--- src/rtl/hex_byte_decoder.sv ---
// hex_byte_decoder
//   Turns an ASCII hex character stream (from uart_rx) into binary bytes.
//   Pairs of hex digits form one byte, which is queued in a small
//   first-word-fall-through FIFO and handed to a consumer over valid/ready.
//   CR/LF produce a line_end pulse; malformed characters or broken pairs
//   produce an err pulse. A byte dropped on a full FIFO sets a sticky
//   overflow flag that only RST clears.
//
// Ports
//   CLK, RST      clock; synchronous active-high reset
//   rx_valid      one-cycle strobe qualifying rx_data
//   rx_data       received ASCII character
//   out_valid     FIFO non-empty; out_data holds the oldest byte
//   out_data      oldest decoded byte, 0 when out_valid=0
//   out_ready     consumer accepts out_data when out_valid & out_ready
//   line_end      one-cycle pulse after a CR or LF
//   err           one-cycle pulse after a malformed character/sequence
//   overflow      sticky: a decoded byte was dropped on a full FIFO
//   fifo_count    number of bytes currently buffered
module hex_byte_decoder #(
    parameter  int FIFO_DEPTH = 8,
    localparam int PTR_W      = $clog2(FIFO_DEPTH)
) (
    input  logic             CLK,
    input  logic             RST,
    input  logic             rx_valid,
    input  logic [7:0]       rx_data,
    output logic             out_valid,
    output logic [7:0]       out_data,
    input  logic             out_ready,
    output logic             line_end,
    output logic             err,
    output logic             overflow,
    output logic [PTR_W:0]   fifo_count
);

    typedef enum logic {S_HI, S_LO} state_t;

    localparam logic [PTR_W:0]   DEPTH_C = (PTR_W+1)'(FIFO_DEPTH);
    localparam logic [PTR_W:0]   CNT_ONE = (PTR_W+1)'(1);
    localparam logic [PTR_W-1:0] PTR_ONE = PTR_W'(1);

    // ---------------- character classification ----------------
    logic       is_dig;
    logic [3:0] dig_val;
    logic       is_space;
    logic       is_eol;

    always_comb begin
        is_dig  = 1'b0;
        dig_val = 4'd0;
        if (rx_data >= 8'h30 && rx_data <= 8'h39) begin
            is_dig  = 1'b1;
            dig_val = rx_data[3:0];
        end else if ((rx_data >= 8'h41 && rx_data <= 8'h46) ||
                     (rx_data >= 8'h61 && rx_data <= 8'h66)) begin
            // 'A'/'a' have low nibble 1, so +9 lands on 10..15
            is_dig  = 1'b1;
            dig_val = rx_data[3:0] + 4'd9;
        end
    end

    assign is_space = (rx_data == 8'h20) || (rx_data == 8'h09);
    assign is_eol   = (rx_data == 8'h0D) || (rx_data == 8'h0A);

    // ---------------- parser FSM ----------------
    state_t     state_q, state_d;
    logic [3:0] nib_q, nib_d;
    logic       push;
    logic [7:0] push_data;
    logic       err_d, eol_d;

    always_ff @(posedge CLK) begin
        if (RST) begin
            state_q  <= S_HI;
            nib_q    <= 4'd0;
            err      <= 1'b0;
            line_end <= 1'b0;
        end else begin
            state_q  <= state_d;
            nib_q    <= nib_d;
            err      <= err_d;
            line_end <= eol_d;
        end
    end

    always_comb begin
        state_d   = state_q;
        nib_d     = nib_q;
        push      = 1'b0;
        push_data = {nib_q, dig_val};
        err_d     = 1'b0;
        eol_d     = 1'b0;
        if (rx_valid) begin
            case (state_q)
                S_HI: begin
                    if (is_dig) begin
                        nib_d   = dig_val;
                        state_d = S_LO;
                    end else if (is_eol) begin
                        eol_d = 1'b1;
                    end else if (!is_space) begin
                        err_d = 1'b1;
                    end
                end
                S_LO: begin
                    // Any character completes or aborts the pair.
                    state_d = S_HI;
                    nib_d   = 4'd0;
                    if (is_dig) begin
                        push = 1'b1;
                    end else begin
                        err_d = 1'b1;
                        eol_d = is_eol;
                    end
                end
                default: state_d = S_HI;
            endcase
        end
    end

    // ---------------- FWFT FIFO ----------------
    logic [7:0]       mem [FIFO_DEPTH];
    logic [PTR_W-1:0] wr_ptr, rd_ptr;
    logic [PTR_W:0]   count;
    logic             full, empty, pop, wr_en, drop;

    assign full  = (count == DEPTH_C);
    assign empty = (count == '0);
    assign pop   = !empty && out_ready;
    // A pop in the same cycle frees the slot, so a full FIFO still accepts.
    assign wr_en = push && (!full || pop);
    assign drop  = push && full && !pop;

    always_ff @(posedge CLK) begin
        if (wr_en) mem[wr_ptr] <= push_data;
    end

    always_ff @(posedge CLK) begin
        if (RST) begin
            wr_ptr   <= '0;
            rd_ptr   <= '0;
            count    <= '0;
            overflow <= 1'b0;
        end else begin
            if (wr_en) wr_ptr <= wr_ptr + PTR_ONE;
            if (pop)   rd_ptr <= rd_ptr + PTR_ONE;
            case ({wr_en, pop})
                2'b10:   count <= count + CNT_ONE;
                2'b01:   count <= count - CNT_ONE;
                default: count <= count;
            endcase
            if (drop) overflow <= 1'b1;
        end
    end

    assign out_valid  = !empty;
    assign out_data   = empty ? 8'h00 : mem[rd_ptr];
    assign fifo_count = count;

endmodule
--- config.mk ---
export PLATFORM = ihp-sg13g2
export DESIGN_NAME = hex_byte_decoder
export DESIGN_NICKNAME = d
export VERILOG_FILES = /design/src/rtl/hex_byte_decoder.sv
export SDC_FILE = /design/constraint.sdc
export NUM_CORES = 1
export LEC_CHECK = 0
export BUFFER_PORTS_ARGS = -buffer_cell sg13g2_buf_4
export CORE_MARGIN = 20
export CORE_UTILIZATION = 50
export DETAILED_ROUTE_END_ITERATION = 6
export HOLD_SLACK_MARGIN = 0.02
export PLACE_DENSITY = 0.7
export SKIP_CTS_REPAIR_TIMING = 1
export SLEW_MARGIN = 15
export SYNTH_ARGS = -nofsm -noshare
export SYNTH_HDL_FRONTEND = slang
export SYNTH_SLANG_ARGS = --single-unit
--- constraint.sdc ---
create_clock -name CLK -period 1.5 [get_ports CLK]
set_clock_uncertainty 0.15 [all_clocks]
set_input_delay 0.075 -clock CLK [delete_from_list [all_inputs] [get_ports CLK]]
set_output_delay 0.075 -clock CLK [all_outputs]
set_load 0.1 [all_outputs]
==> Yosys cells after proc, flatten, opt, wreduce, memory -nomap -nowiden <==
Memory sizes are Yosys's and may differ from the RTL's. A register that Yosys moved wholly into a read port is not among the register bits.
Cells that the tools add are included.
{ "totals": {"regBits": 18, "ramBits": 64, "out_inout_bits": 16, "wordCells": 73, "memories": 1} }
{ "memory_table": {"columns": ["name", "depth", "width", "read_ports", "rd_clocked_by_memory_dff", "write_ports", "line", "source"], "rows": [
  ["mem", 8, 8, 1, 1, 1, "123", "logic [7:0] mem [FIFO_DEPTH];"]
]} }
{ "classes": {"addsub": 5, "magnitude_cmp": 6, "eq_ne": 8, "mux": 25, "bitwise": 2, "reduce_logical": 18} }
{ "ops": {"columns": ["operator", "count"], "rows": [
  ["8-bit by 4-bit equality test with 1-bit output (second input constant)", 3],
  ["8-bit by 7-bit greater-or-equal comparator with 1-bit output (second input constant)", 2],
  ["8-bit by 7-bit <= comparator with 1-bit output (second input constant)", 2],
  ["4-bit one-hot mux with 2 select lines", 2],
  ["1-bit 2-to-1 mux", 14],
  ["4-bit 2-to-1 mux", 3],
  ["8-bit by 6-bit equality test with 1-bit output (second input constant)", 1],
  ["8-bit by 6-bit greater-or-equal comparator with 1-bit output (second input constant)", 1],
  ["8-bit by 6-bit <= comparator with 1-bit output (second input constant)", 1],
  ["8-bit 2-to-1 mux", 1],
  ["1-bit logical AND", 7],
  ["3-bit by 1-bit adder with 3-bit output (second input constant)", 2],
  ["3-bit 2-to-1 mux", 2],
  ["1-bit one-hot mux with 2 select lines", 3],
  ["4-bit by 1-bit adder with 4-bit output (second input constant)", 1],
  ["4-bit adder (second input constant)", 1],
  ["4-bit equality test (second input constant)", 1],
  ["4-bit zero test", 1],
  ["1-bit logical OR", 4],
  ["4-bit by 1-bit subtractor with 4-bit output (second input constant)", 1],
  ["1-bit zero test", 3],
  ["2-bit by 1-bit equality test with 1-bit output (second input constant)", 1],
  ["2-bit equality test (second input constant)", 1],
  ["2-bit inequality test (second input constant)", 1],
  ["other kinds (4)", 5]
]} }

==> Depth between registers and ports, before layout <==
Gate-level depths: netlist of run 1.
{ "depth": {"word_depth": 11, "depth_mapped": 10, "ltp_nobuf": 5} }

==> Worst setup path before layout of run 1 <==
No wires, ideal clock.
{ "synth_timing": {"kind": "reg-to-output", "from": "register with a tool-made name", "to": "output out_data[3]", "arrival_time_ns": 1.716, "required_ns": 1.275, "slack_ns": -0.441, "path_stages_with_launch": 6, "n_path_buf": 2, "cell_sequence": "dfrbpq_1 -> buf_1 -> buf_1 -> mux4_1 -> nand2b_1 -> a21oi_1"} }
{ "synth_rtl": {"columns": ["element", "line", "source"], "rows": [
  ["end, declared", "29", "output logic [7:0] out_data,"]
]} }

==> Final worst setup path of run 1 <==
{ "layout_timing": {"from": "input rx_data[5]", "to": "memory mem[6][7]"} }
{ "layout_between": {"elab_chain_cells": 11, "elab_cells_between_ends": 18, "cone_classes": "order compare (6); mux (7); reduce/logical (5)"} }
{ "layout_rtl": {"columns": ["element", "line", "source"], "rows": [
  ["start, declared", "27", "input logic [7:0] rx_data,"],
  ["8-bit by 7-bit greater-or-equal comparator with 1-bit output, or another cell as far along", "55", "end else if ((rx_data >= 8'h41 && rx_data <= 8'h46) ||"],
  ["1-bit logical AND (on tied branches)", "55, 56", null],
  ["1-bit logical OR", "55", null],
  ["1-bit 2-to-1 mux", "55", null],
  ["1-bit 2-to-1 mux (*)", "52", "if (rx_data >= 8'h30 && rx_data <= 8'h39) begin"],
  ["1-bit 2-to-1 mux (*)", "110", "if (is_dig) begin"],
  ["1-bit 2-to-1 mux (*)", "95", "case (state_q)"],
  ["1-bit 2-to-1 mux (*)", "94", "if (rx_valid) begin"],
  ["1-bit logical AND (*)", "132", "assign wr_en = push && (!full || pop);"],
  ["1-bit 2-to-1 mux (*)", "136", "if (wr_en) mem[wr_ptr] <= push_data;"],
  ["1-bit 2-to-1 mux (implied by the code) (*)", "136", null],
  ["end, declared", "123", null]
]} }
Mark *: on every way between the ends. The rest lies on a longest branch, timed or not.

==> reports/metrics.cfg, run 1 <==
[worst_setup_path]
required_ps=1560
rr_endpoint=mem[6][7]
arrival_ps=1490
start_kind=input port
r2r_cells=7
endpoint_kind=flip-flop
regToRegSetupSlack_ps=100
startpoint=rx_data[5]
crit_type=in -> reg
worstPathMaxFanout=8
r2r-start=fifo_count[1]

[pwr]
peakVddDrop_v=0.00976
leakage_nw=397
p_total_mw=5.25
power_density_nw_per_um2=541

[floorplanning]
core-area_um2=15000
well_tap_count=0
start_util_pct=51.8
die_x_um=165
die_area_um2=27200
fp.dieH_um=165
rows=32
ios=28

[finish]
antenna_cells=0
seqCellArea_um2=4170
drive_above_1_share_pct=15.2
fin_area_um2=9700
multiInputGateArea_um2=3270
finalNonFillerCells=526
nets=525
final_util_pct=64.5
area_growth_pct=24.5
fillers=711

[routing]
vias=2934
drcViolationCount=0
wl_metal4_um=250
wire_per_inst_um=23.7
wl_metal3_mm=5.50
first_pass_iters=4
viasPerCell=5.58
drtIter0Drc=161
metal2_length_mm=6.69
ant_nets=0
drt-total-wl_mm=12.4

[sta]
fanout_violations=1
hold_viol_final=0
finalSetupTns_ps=0
setup_viol=0
finalCriticalPeriod_ps=1430
fin_crit_sh_pct=95.5
max_freq_ghz=0.698
slew_headroom_pct=92.3
drv_slew=0
max_slew.worst_pin.slew_ps=193

[clock_tree]
clockBufferDepth=2
cts_tree=done
clock_sinks=85
htreeDepth=4
clock_latency_ps=330
clk_pin_slew_ps=40
cts_buffers=17
root_buffer=buf_4

[worst_hold_path]
hold_path_depth=5
hold_class=in -> reg
worstHoldEndpoint=err
holdCritStartpoint=rx_data[0]

[yosys]
netlist_area_um2=7790
yosys.area.top_type_share_pct=53.4
postSynthAreaPerCell_um2=21.4
synthFlopType=dfrbpq_1
synth.distinct_cells=30
ys_top_cells_by_count=dfrbpq_1, mux2_1, a21oi_1, buf_1, nand3_1
synthCells=364
ys_ff_latch=85
synth.most_common_cell=dfrbpq_1
yosysTopAreaCell=dfrbpq_1
synth_area_leaders=dfrbpq_1, mux2_1, mux4_1, a21oi_1, nand3_1
ys_seq_area_share_pct=53.4
synth-warning-count=1

[grt]
grt_pass1_vias=3145
grt_overflow=0
grt_first_pass_wirelength_mm=20.2
grt_max_degree=17
grt_use_total_pct=6.58
antenna_found_initial=0

[placement]
dp_cells=478
gp_congestion=0.494
dp_hpwl_mm=9.44
placed_area_um2=8870
io_buffers=27

[outcome]
violations=fanout limit
outcome=finished with violations

[job]
cap_violations=0

==> registers in the layout, summed over array words and instances, names as in the netlist, named ones only <==
register    cells
nib_q           4
overflow        1
state_q         1
fifo_count      4
line_end        1
wr_ptr          3
rd_ptr          3
mem            64
err             1
==> power breakdown <==
group	switching, mW	total, mW	internal [mW]
Clock	0.603	1.46	0.855
Combinational	0.355	0.611	0.256
Sequential	0.0436	3.18	3.13
Total	1.00	5.25	4.25
==> critical path, cell delays in order <==
cell and delay, ps:
dlygate4sd3_1 350, buf_4 100, nand4_1 130, a221oi_1 200, buf_2 150, buf_1 100, nand3_1 100, buf_4 140
mux2_1 150
==> layout by cell type, fill, tap and decap left out, types with 4 or more instances in the layout <==
cell type and n:
nand3_1 19, buf_8 21, nor2_1 18, buf_2 7, inv_1 23, dfrbpq_1 79, mux4_1 16, buf_4 33
o21ai_1 6, mux2_1 70, nand2_1 15, a21oi_1 15, nor2b_1 8, dlygate4sd3_1 13, nand4_1 6, nand2b_1 13
a21o_1 5, tiehi 85, a21oi_2 8, buf_1 30, nor3_1 4, dfrbpq_2 6
==> final cells by class <==
| class | count | area share, % |
|---|---|---|
| clock buffer | 21 | 4.34 |
| sequential | 85 | 43.0 |
| inverter | 12 | 0.673 |
| clock inverter | 11 | 0.617 |
| multi-input combinational | 228 | 33.7 |
| tie | 85 | 6.36 |
| timing repair buffer | 84 | 11.3 |
==> layer usage <==
layer | global-route usage [%] | part of all wire [%]
Metal2 | 16.3 | 54
Metal5 | 0 | 0
Metal4 | 0 | 2.0
Metal3 | 10.6 | 44
==> cells by family (layout without fill, tap and decap cells) <==
kind of cell	Yosys count	after routing	share of synthesized area [%]
AOI/OAI and AO/OA	39	39	4.98
DFF	85	85	53.4
xor gates and xnor gates	4	4	0.745
other	1	85	0.0932
buffers and inverters	50	128	5.33
and+or+nand+nor	99	99	11.3
muxes	86	86	24.1
==> per-stage QoR <==
| step | setup slack (ps) | hold slack, ps |
|---|---|---|
| 5_1_grt | -9.81 | 30.2 |
| 3_3_place_gp | 2.90 | 71.5 |
| 6_report | 67.7 | 34.4 |
| 3_5_place_dp | -34.5 | 73.6 |
| 2_1_floorplan | 30.2 | 29.6 |
| 4_1_cts | -215 | -279 |
==> worst max-delay path by stage <==
| stage | end | slack (ps) | cells past startpoint |
|---|---|---|---|
| final | mem[6][7] | 70 | 9 |
| after detailed placement | mem[0][2] | -30 | 9 |
| after CTS | out_data[4] | -220 | 4 |
| after floorplan | mem[3][4] | 30 | 8 |
| after global routing | mem[1][0] | -10 | 8 |
| after global placement | mem[1][5] | 3 | 9 |
Note: power is estimated with default switching activity, not from simulation.
==> run 2, diff against run 1 <==
--- a/config.mk
+++ b/config.mk
@@ -5,6 +5,7 @@
 export SDC_FILE = /design/constraint.sdc
 export NUM_CORES = 1
 export LEC_CHECK = 0
+export ABC_AREA = 1
 export BUFFER_PORTS_ARGS = -buffer_cell sg13g2_buf_4
 export CORE_MARGIN = 20
 export CORE_UTILIZATION = 50
==> run 2 against run 1 <==
Compared with the run above:
- the flow finishes with violations (fanout limit, setup timing)
- die area down 1.6%
- clock-buffer cell count unchanged
- critical path depth down 2
- via count up 21%
- area after synthesis down 2.1%
- clock power about the same
- worst hold slack worse by 17 ps
- global-route usage up 0.44 points
- flip-flop and latch count unchanged
- highest routed layer unchanged
==> reports/metrics.cfg, run 2 <==
[finish]
final_cell_mix=o21ai_1, nand2_1, tiehi
largest_register_ff_count=64
area_growth_pct=27.7
largest-register=mem
seqCellArea_um2=4170
multiInputGateArea_um2=2990
drive_above_1_share_pct=15.3
nets=674
antenna_cells=0
layout_commonest_cell=o21ai_1
fillers=710

[worst_setup_path]
worstPathMaxFanout=8
crit_type=reg -> out
start_kind=flip-flop
path_cells=buf_1 -> buf_8 -> buf_8 -> mux2_1 -> a22oi_1 -> a21oi_2 -> buf_8
arrival_ps=1380
required_ps=1270
rr_endpoint=mem[3][0]
slowest_stage=dfrbpq_2
critPathMaxStageDelay_ps=260
crit_family=buffers and inverters
endpoint_kind=primary output
r2r-start=state_q
r2r_cells=11
path_common_cell=buf_8
regToRegSetupSlack_ps=110
path_buf_inv=4

[worst_hold_path]
hold_class=in -> reg
worstHoldEndpoint=line_end
holdCritStartpoint=rx_data[3]
hold_path_depth=6

[outcome]
outcome=finished with violations
violations=fanout limit, setup timing

[yosys]
synth.distinct_cells=29
ys_seq_area_share_pct=54.6
yosys.area.top_type_share_pct=54.6
synth-warning-count=1
synth_area_leaders=dfrbpq_1, o21ai_1, nand2_1, a21oi_1, inv_1
synthCells=492
synthFlopType=dfrbpq_1
postSynthAreaPerCell_um2=15.5
netlist_area_um2=7630
ys_top_cells_by_count=o21ai_1, nand2_1, dfrbpq_1, inv_1, a21oi_1
synth.most_common_cell=o21ai_1
yosysTopAreaCell=dfrbpq_1
ys_ff_latch=85

[grt]
grt_use_total_pct=7.02
grt_first_pass_wirelength_mm=21.6
grt_pass1_vias=3590
grt_overflow=0
grt_max_degree=17
antenna_found_initial=0

[clock_tree]
clockBufferDepth=2
root_buffer=buf_4
htreeDepth=4
cts_tree=done
clock_latency_ps=330
clock_sinks=85
cts_buffers=17
clk_pin_slew_ps=40

[sta]
max_slew.worst_pin.slew_ps=285
slew_headroom_pct=88.6
drv_slew=0
max_freq_ghz=0.625
finalCriticalPeriod_ps=1600
rsz0062_at_grt=true
fanout_violations=1
hold_viol_final=0
fin_ws_ps=-101
fin_crit_sh_pct=107
setup_viol=8

[job]
cap_violations=0

[routing]
ant_nets=0
wl_metal3_mm=5.91
drtIter0Drc=117
drcViolationCount=0
vias=3558
top_layer_used=Metal4
first_pass_iters=4
metal2_length_mm=7.15
wl_metal4_um=207
drt-total-wl_mm=13.3
wire_per_inst_um=19.6
viasPerCell=5.27

[placement]
dp_hpwl_mm=9.88
dpl_worst_slack_ps=-5.31
gp_congestion=0.506
io_buffers=27

[floorplanning]
ios=28
well_tap_count=0
fp.dieH_um=164
die_area_um2=26700
die_x_um=164
rows=31
start_util_pct=53.0
core-area_um2=14400

[pwr]
leakage_nw=347
peakVddDrop_v=0.0108
power_density_nw_per_um2=618
p_total_mw=6.01

==> run 2: cell count changes after synthesis, moves of 16 or more <==
cell	delta
o21ai_1	+94
nand2_1	+83
mux2_1	-62
inv_1	+36
a21oi_1	+17
mux4_1	-16
==> run 2: worst max path at each step <==
| stage | endpoint | slack [ps] | depth (start not counted) |
|---|---|---|---|
| after global placement | mem[3][7] | 40 | 15 |
| after global routing | out_data[1] | -230 | 5 |
| after CTS | out_data[0] | -290 | 5 |
| after detailed placement | mem[3][5] | -5 | 15 |
| final | out_data[3] | -100 | 7 |
| after floorplan | out_data[0] | -250 | 4 |
==> run 2: routing by layer <==
metal,GRT usage (%),vias to the layer above
Metal1,-,1954
Metal2,17.4,1565
Metal3,11.4,39
Metal4,0,0
Metal5,0,-
==> run 2: power breakdown <==
group	internal (mW)	total (mW)	switching (mW)
clock	0.856	1.46	0.601
sequential	3.19	3.25	0.0545
combinational	0.399	1.31	0.908
total	4.45	6.01	1.56
==> run 2: final cells by class <==
class	instances	share of cell area, %
multi-input cells	328	30.7
inverters	53	3.22
tie cells	85	6.33
clock inverters	11	0.615
clock buffers	21	4.32
repair buffers	92	12.0
flip-flops and latches	85	42.9
==> run 2: per-stage QoR <==
step	util, %	hold WS, ps	TNS (ps)	cells	area (um^2)
after floorplan	-	40.0	-1060	576	8360
after global placement	61.1	84.1	0	620	8790
final	67.6	17.6	-647	675	9740
after detailed placement	61.1	82.7	-11.0	620	8790
after CTS	64.4	-269	-1990	652	9280
after global routing	67.6	44.9	-1450	675	9740
==> run 2: cells by family (layout without fill, tap and decap cells) <==
group | Yosys count | after routing | synth area share, %
and+or+nand+nor | 165 | 165 | 17.3
AOI/OAI and AO/OA | 151 | 151 | 18.3
DFF | 85 | 85 | 54.6
muxes | 8 | 8 | 1.90
xor gates and xnor gates | 4 | 4 | 0.761
buffers and inverters | 78 | 177 | 7.02
other | 1 | 85 | 0.0952
==> run 2: tightest hold or removal path, stage by stage <==
cell and delay [ps]:
buf_4 60, o21ai_1 50, nand2_1 80, nand2_2 50, buf_1 100, nor4_1 50
==> run 3, diff against run 2 <==
--- a/config.mk
+++ b/config.mk
@@ -12,6 +12,7 @@
 export DETAILED_ROUTE_END_ITERATION = 6
 export HOLD_SLACK_MARGIN = 0.02
 export PLACE_DENSITY = 0.7
+export SETUP_SLACK_MARGIN = 0.3
 export SKIP_CTS_REPAIR_TIMING = 1
 export SLEW_MARGIN = 15
 export SYNTH_ARGS = -nofsm -noshare
==> run 3 against run 2 <==
Compared with the run above:
- sequential share of layout area down 3.6 points
- design area up 9.1%
- register-to-register slack hardly changed
- non-clock buffer count grew 26
- die area stayed put
- worst hold slack got worse by 92 ps
- sequential power about the same
- clock-buffer cell count unchanged
- the flow finishes with violations (hold timing, fanout limit, setup timing)
- total power is 6.1% higher
==> reports/metrics.cfg, run 3 (synthesis results as in run 2) <==
[outcome]
outcome=finished with violations
violations=hold timing, fanout limit, setup timing

[sta]
fanout_violations=1
fin_crit_sh_pct=102
max_freq_ghz=0.654
hold_viol_final=2
slew_headroom_pct=90.4
setup_viol=5
hold-worst-slack_ps=-74.7
finalCriticalPeriod_ps=1530
drv_slew=0
rsz0062_at_grt=true
fin_ws_ps=-28.5
max_slew.worst_pin.slew_ps=241

[pwr]
power_density_nw_per_um2=600
peakVddDrop_v=0.0124
leakage_nw=315

[clock_tree]
cts_tree=done
clockBufferDepth=2
clock_sinks=85
root_buffer=buf_4
cts_buffers=17
clk_pin_slew_ps=30
clock_latency_ps=340
htreeDepth=4

[worst_setup_path]
regToRegSetupSlack_ps=120
slowest_stage=dfrbpq_2
path_buf_inv=3
crit_type=reg -> out
worstPathMaxFanout=7
critPathMaxStageDelay_ps=220
path_common_cell=o21ai_1
path_cells=inv_4 -> buf_8 -> o21ai_1 -> o21ai_1 -> o21ai_1 -> a21oi_2 -> buf_8
endpoint_kind=primary output
start_kind=flip-flop
r2r-start=fifo_count[2]
crit_family=compound AO/OA/AOI/OAI gates
required_ps=1270
r2r_cells=10
arrival_ps=1300
rr_endpoint=mem[4][1]

[floorplanning]
core-area_um2=14400
well_tap_count=0
die_area_um2=26700
rows=31
ios=28
fp.dieH_um=164
die_x_um=164
start_util_pct=53.0

[finish]
multiInputGateArea_um2=3300
fillers=626
largest-register=mem
final_cell_mix=o21ai_1, tiehi, dfrbpq_1
nets=700
antenna_cells=0
drive_above_1_share_pct=29.5
largest_register_ff_count=64
finalNonFillerCells=701
seqCellArea_um2=4180
area_growth_pct=39.3
layout_commonest_cell=o21ai_1

[routing]
first_pass_iters=4
drt-total-wl_mm=15.2
drcViolationCount=0
viasPerCell=5.51
wire_per_inst_um=21.7
ant_nets=0
vias=3863
drtIter0Drc=270

[placement]
io_buffers=27
gp_congestion=0.511
dp_hpwl_mm=10.6
dp_cells=626
dpl_worst_slack_ps=-45.6

[worst_hold_path]
worstHoldEndpoint=overflow
holdCritStartpoint=out_ready
hold_path_depth=5
hold_class=in -> reg

[job]
cap_violations=0

[grt]
grt_overflow=0
grt_max_degree=17
grt_first_pass_wirelength_mm=22.4
antenna_found_initial=0
grt_use_total_pct=7.40
grt_pass1_vias=3665

==> run 3: layer usage <==
layer | track usage, % | vias to the layer above | wire (um)
Metal1 | - | 2016 | -
Metal2 | 19.4 | 1714 | 8620
Metal3 | 11.1 | 133 | 5790
Metal4 | 0.0172 | 0 | 831
Metal5 | 0 | - | 0
==> run 3: worst max path at each step <==
| stage | startpoint | endpoint | slack, ps | cells after the start |
|---|---|---|---|---|
| 2_1_floorplan | fifo_count[1] | out_data[0] | -250 | 4 |
| 3_3_place_gp | rx_data[7] | mem[2][6] | 20 | 13 |
| 3_5_place_dp | rx_data[7] | mem[2][4] | -50 | 13 |
| 4_1_cts | flip-flop | out_data[7] | -160 | 8 |
| 5_1_grt | flip-flop | out_data[2] | -140 | 8 |
| 6_report | flip-flop | out_data[7] | -30 | 7 |
==> run 3: cell type report <==
class	count	share of cell area (%)
Inverter	53	3.02
Tie cell	85	5.80
Clock buffer	21	3.96
Sequential cell	85	39.3
Multi-Input combinational cell	328	31.0
Clock inverter	11	0.563
Timing Repair Buffer	118	16.3
==> run 3: per-stage QoR <==
step | instance area (um^2) | utilization [%] | total power [mW] | TNS (ps) | hold WS, ps
final | 10600 | 73.8 | 6.38 | -61.1 | -74.7
after global routing | 10600 | 73.8 | 6.62 | -796 | -74.0
after CTS | 9360 | 65.0 | 5.97 | -1140 | -248
after detailed placement | 8880 | 61.6 | 4.50 | -122 | 105
after global placement | 8880 | 61.6 | 4.46 | 0 | 97.1
after floorplan | 8440 | - | 4.17 | -1060 | 40.0
==> run 3: where the power goes <==
part / internal, mW / switching, mW / total, mW
Combinational: 0.657 / 1.00 / 1.66
Sequential: 3.19 / 0.0528 / 3.25
Clock: 0.857 / 0.618 / 1.48
==> run 3: worst min-delay path: stages <==
cell,delay [ps]
buf_4,60
inv_1,40
nand3_1,60
or2_1,80
a21oi_1,60
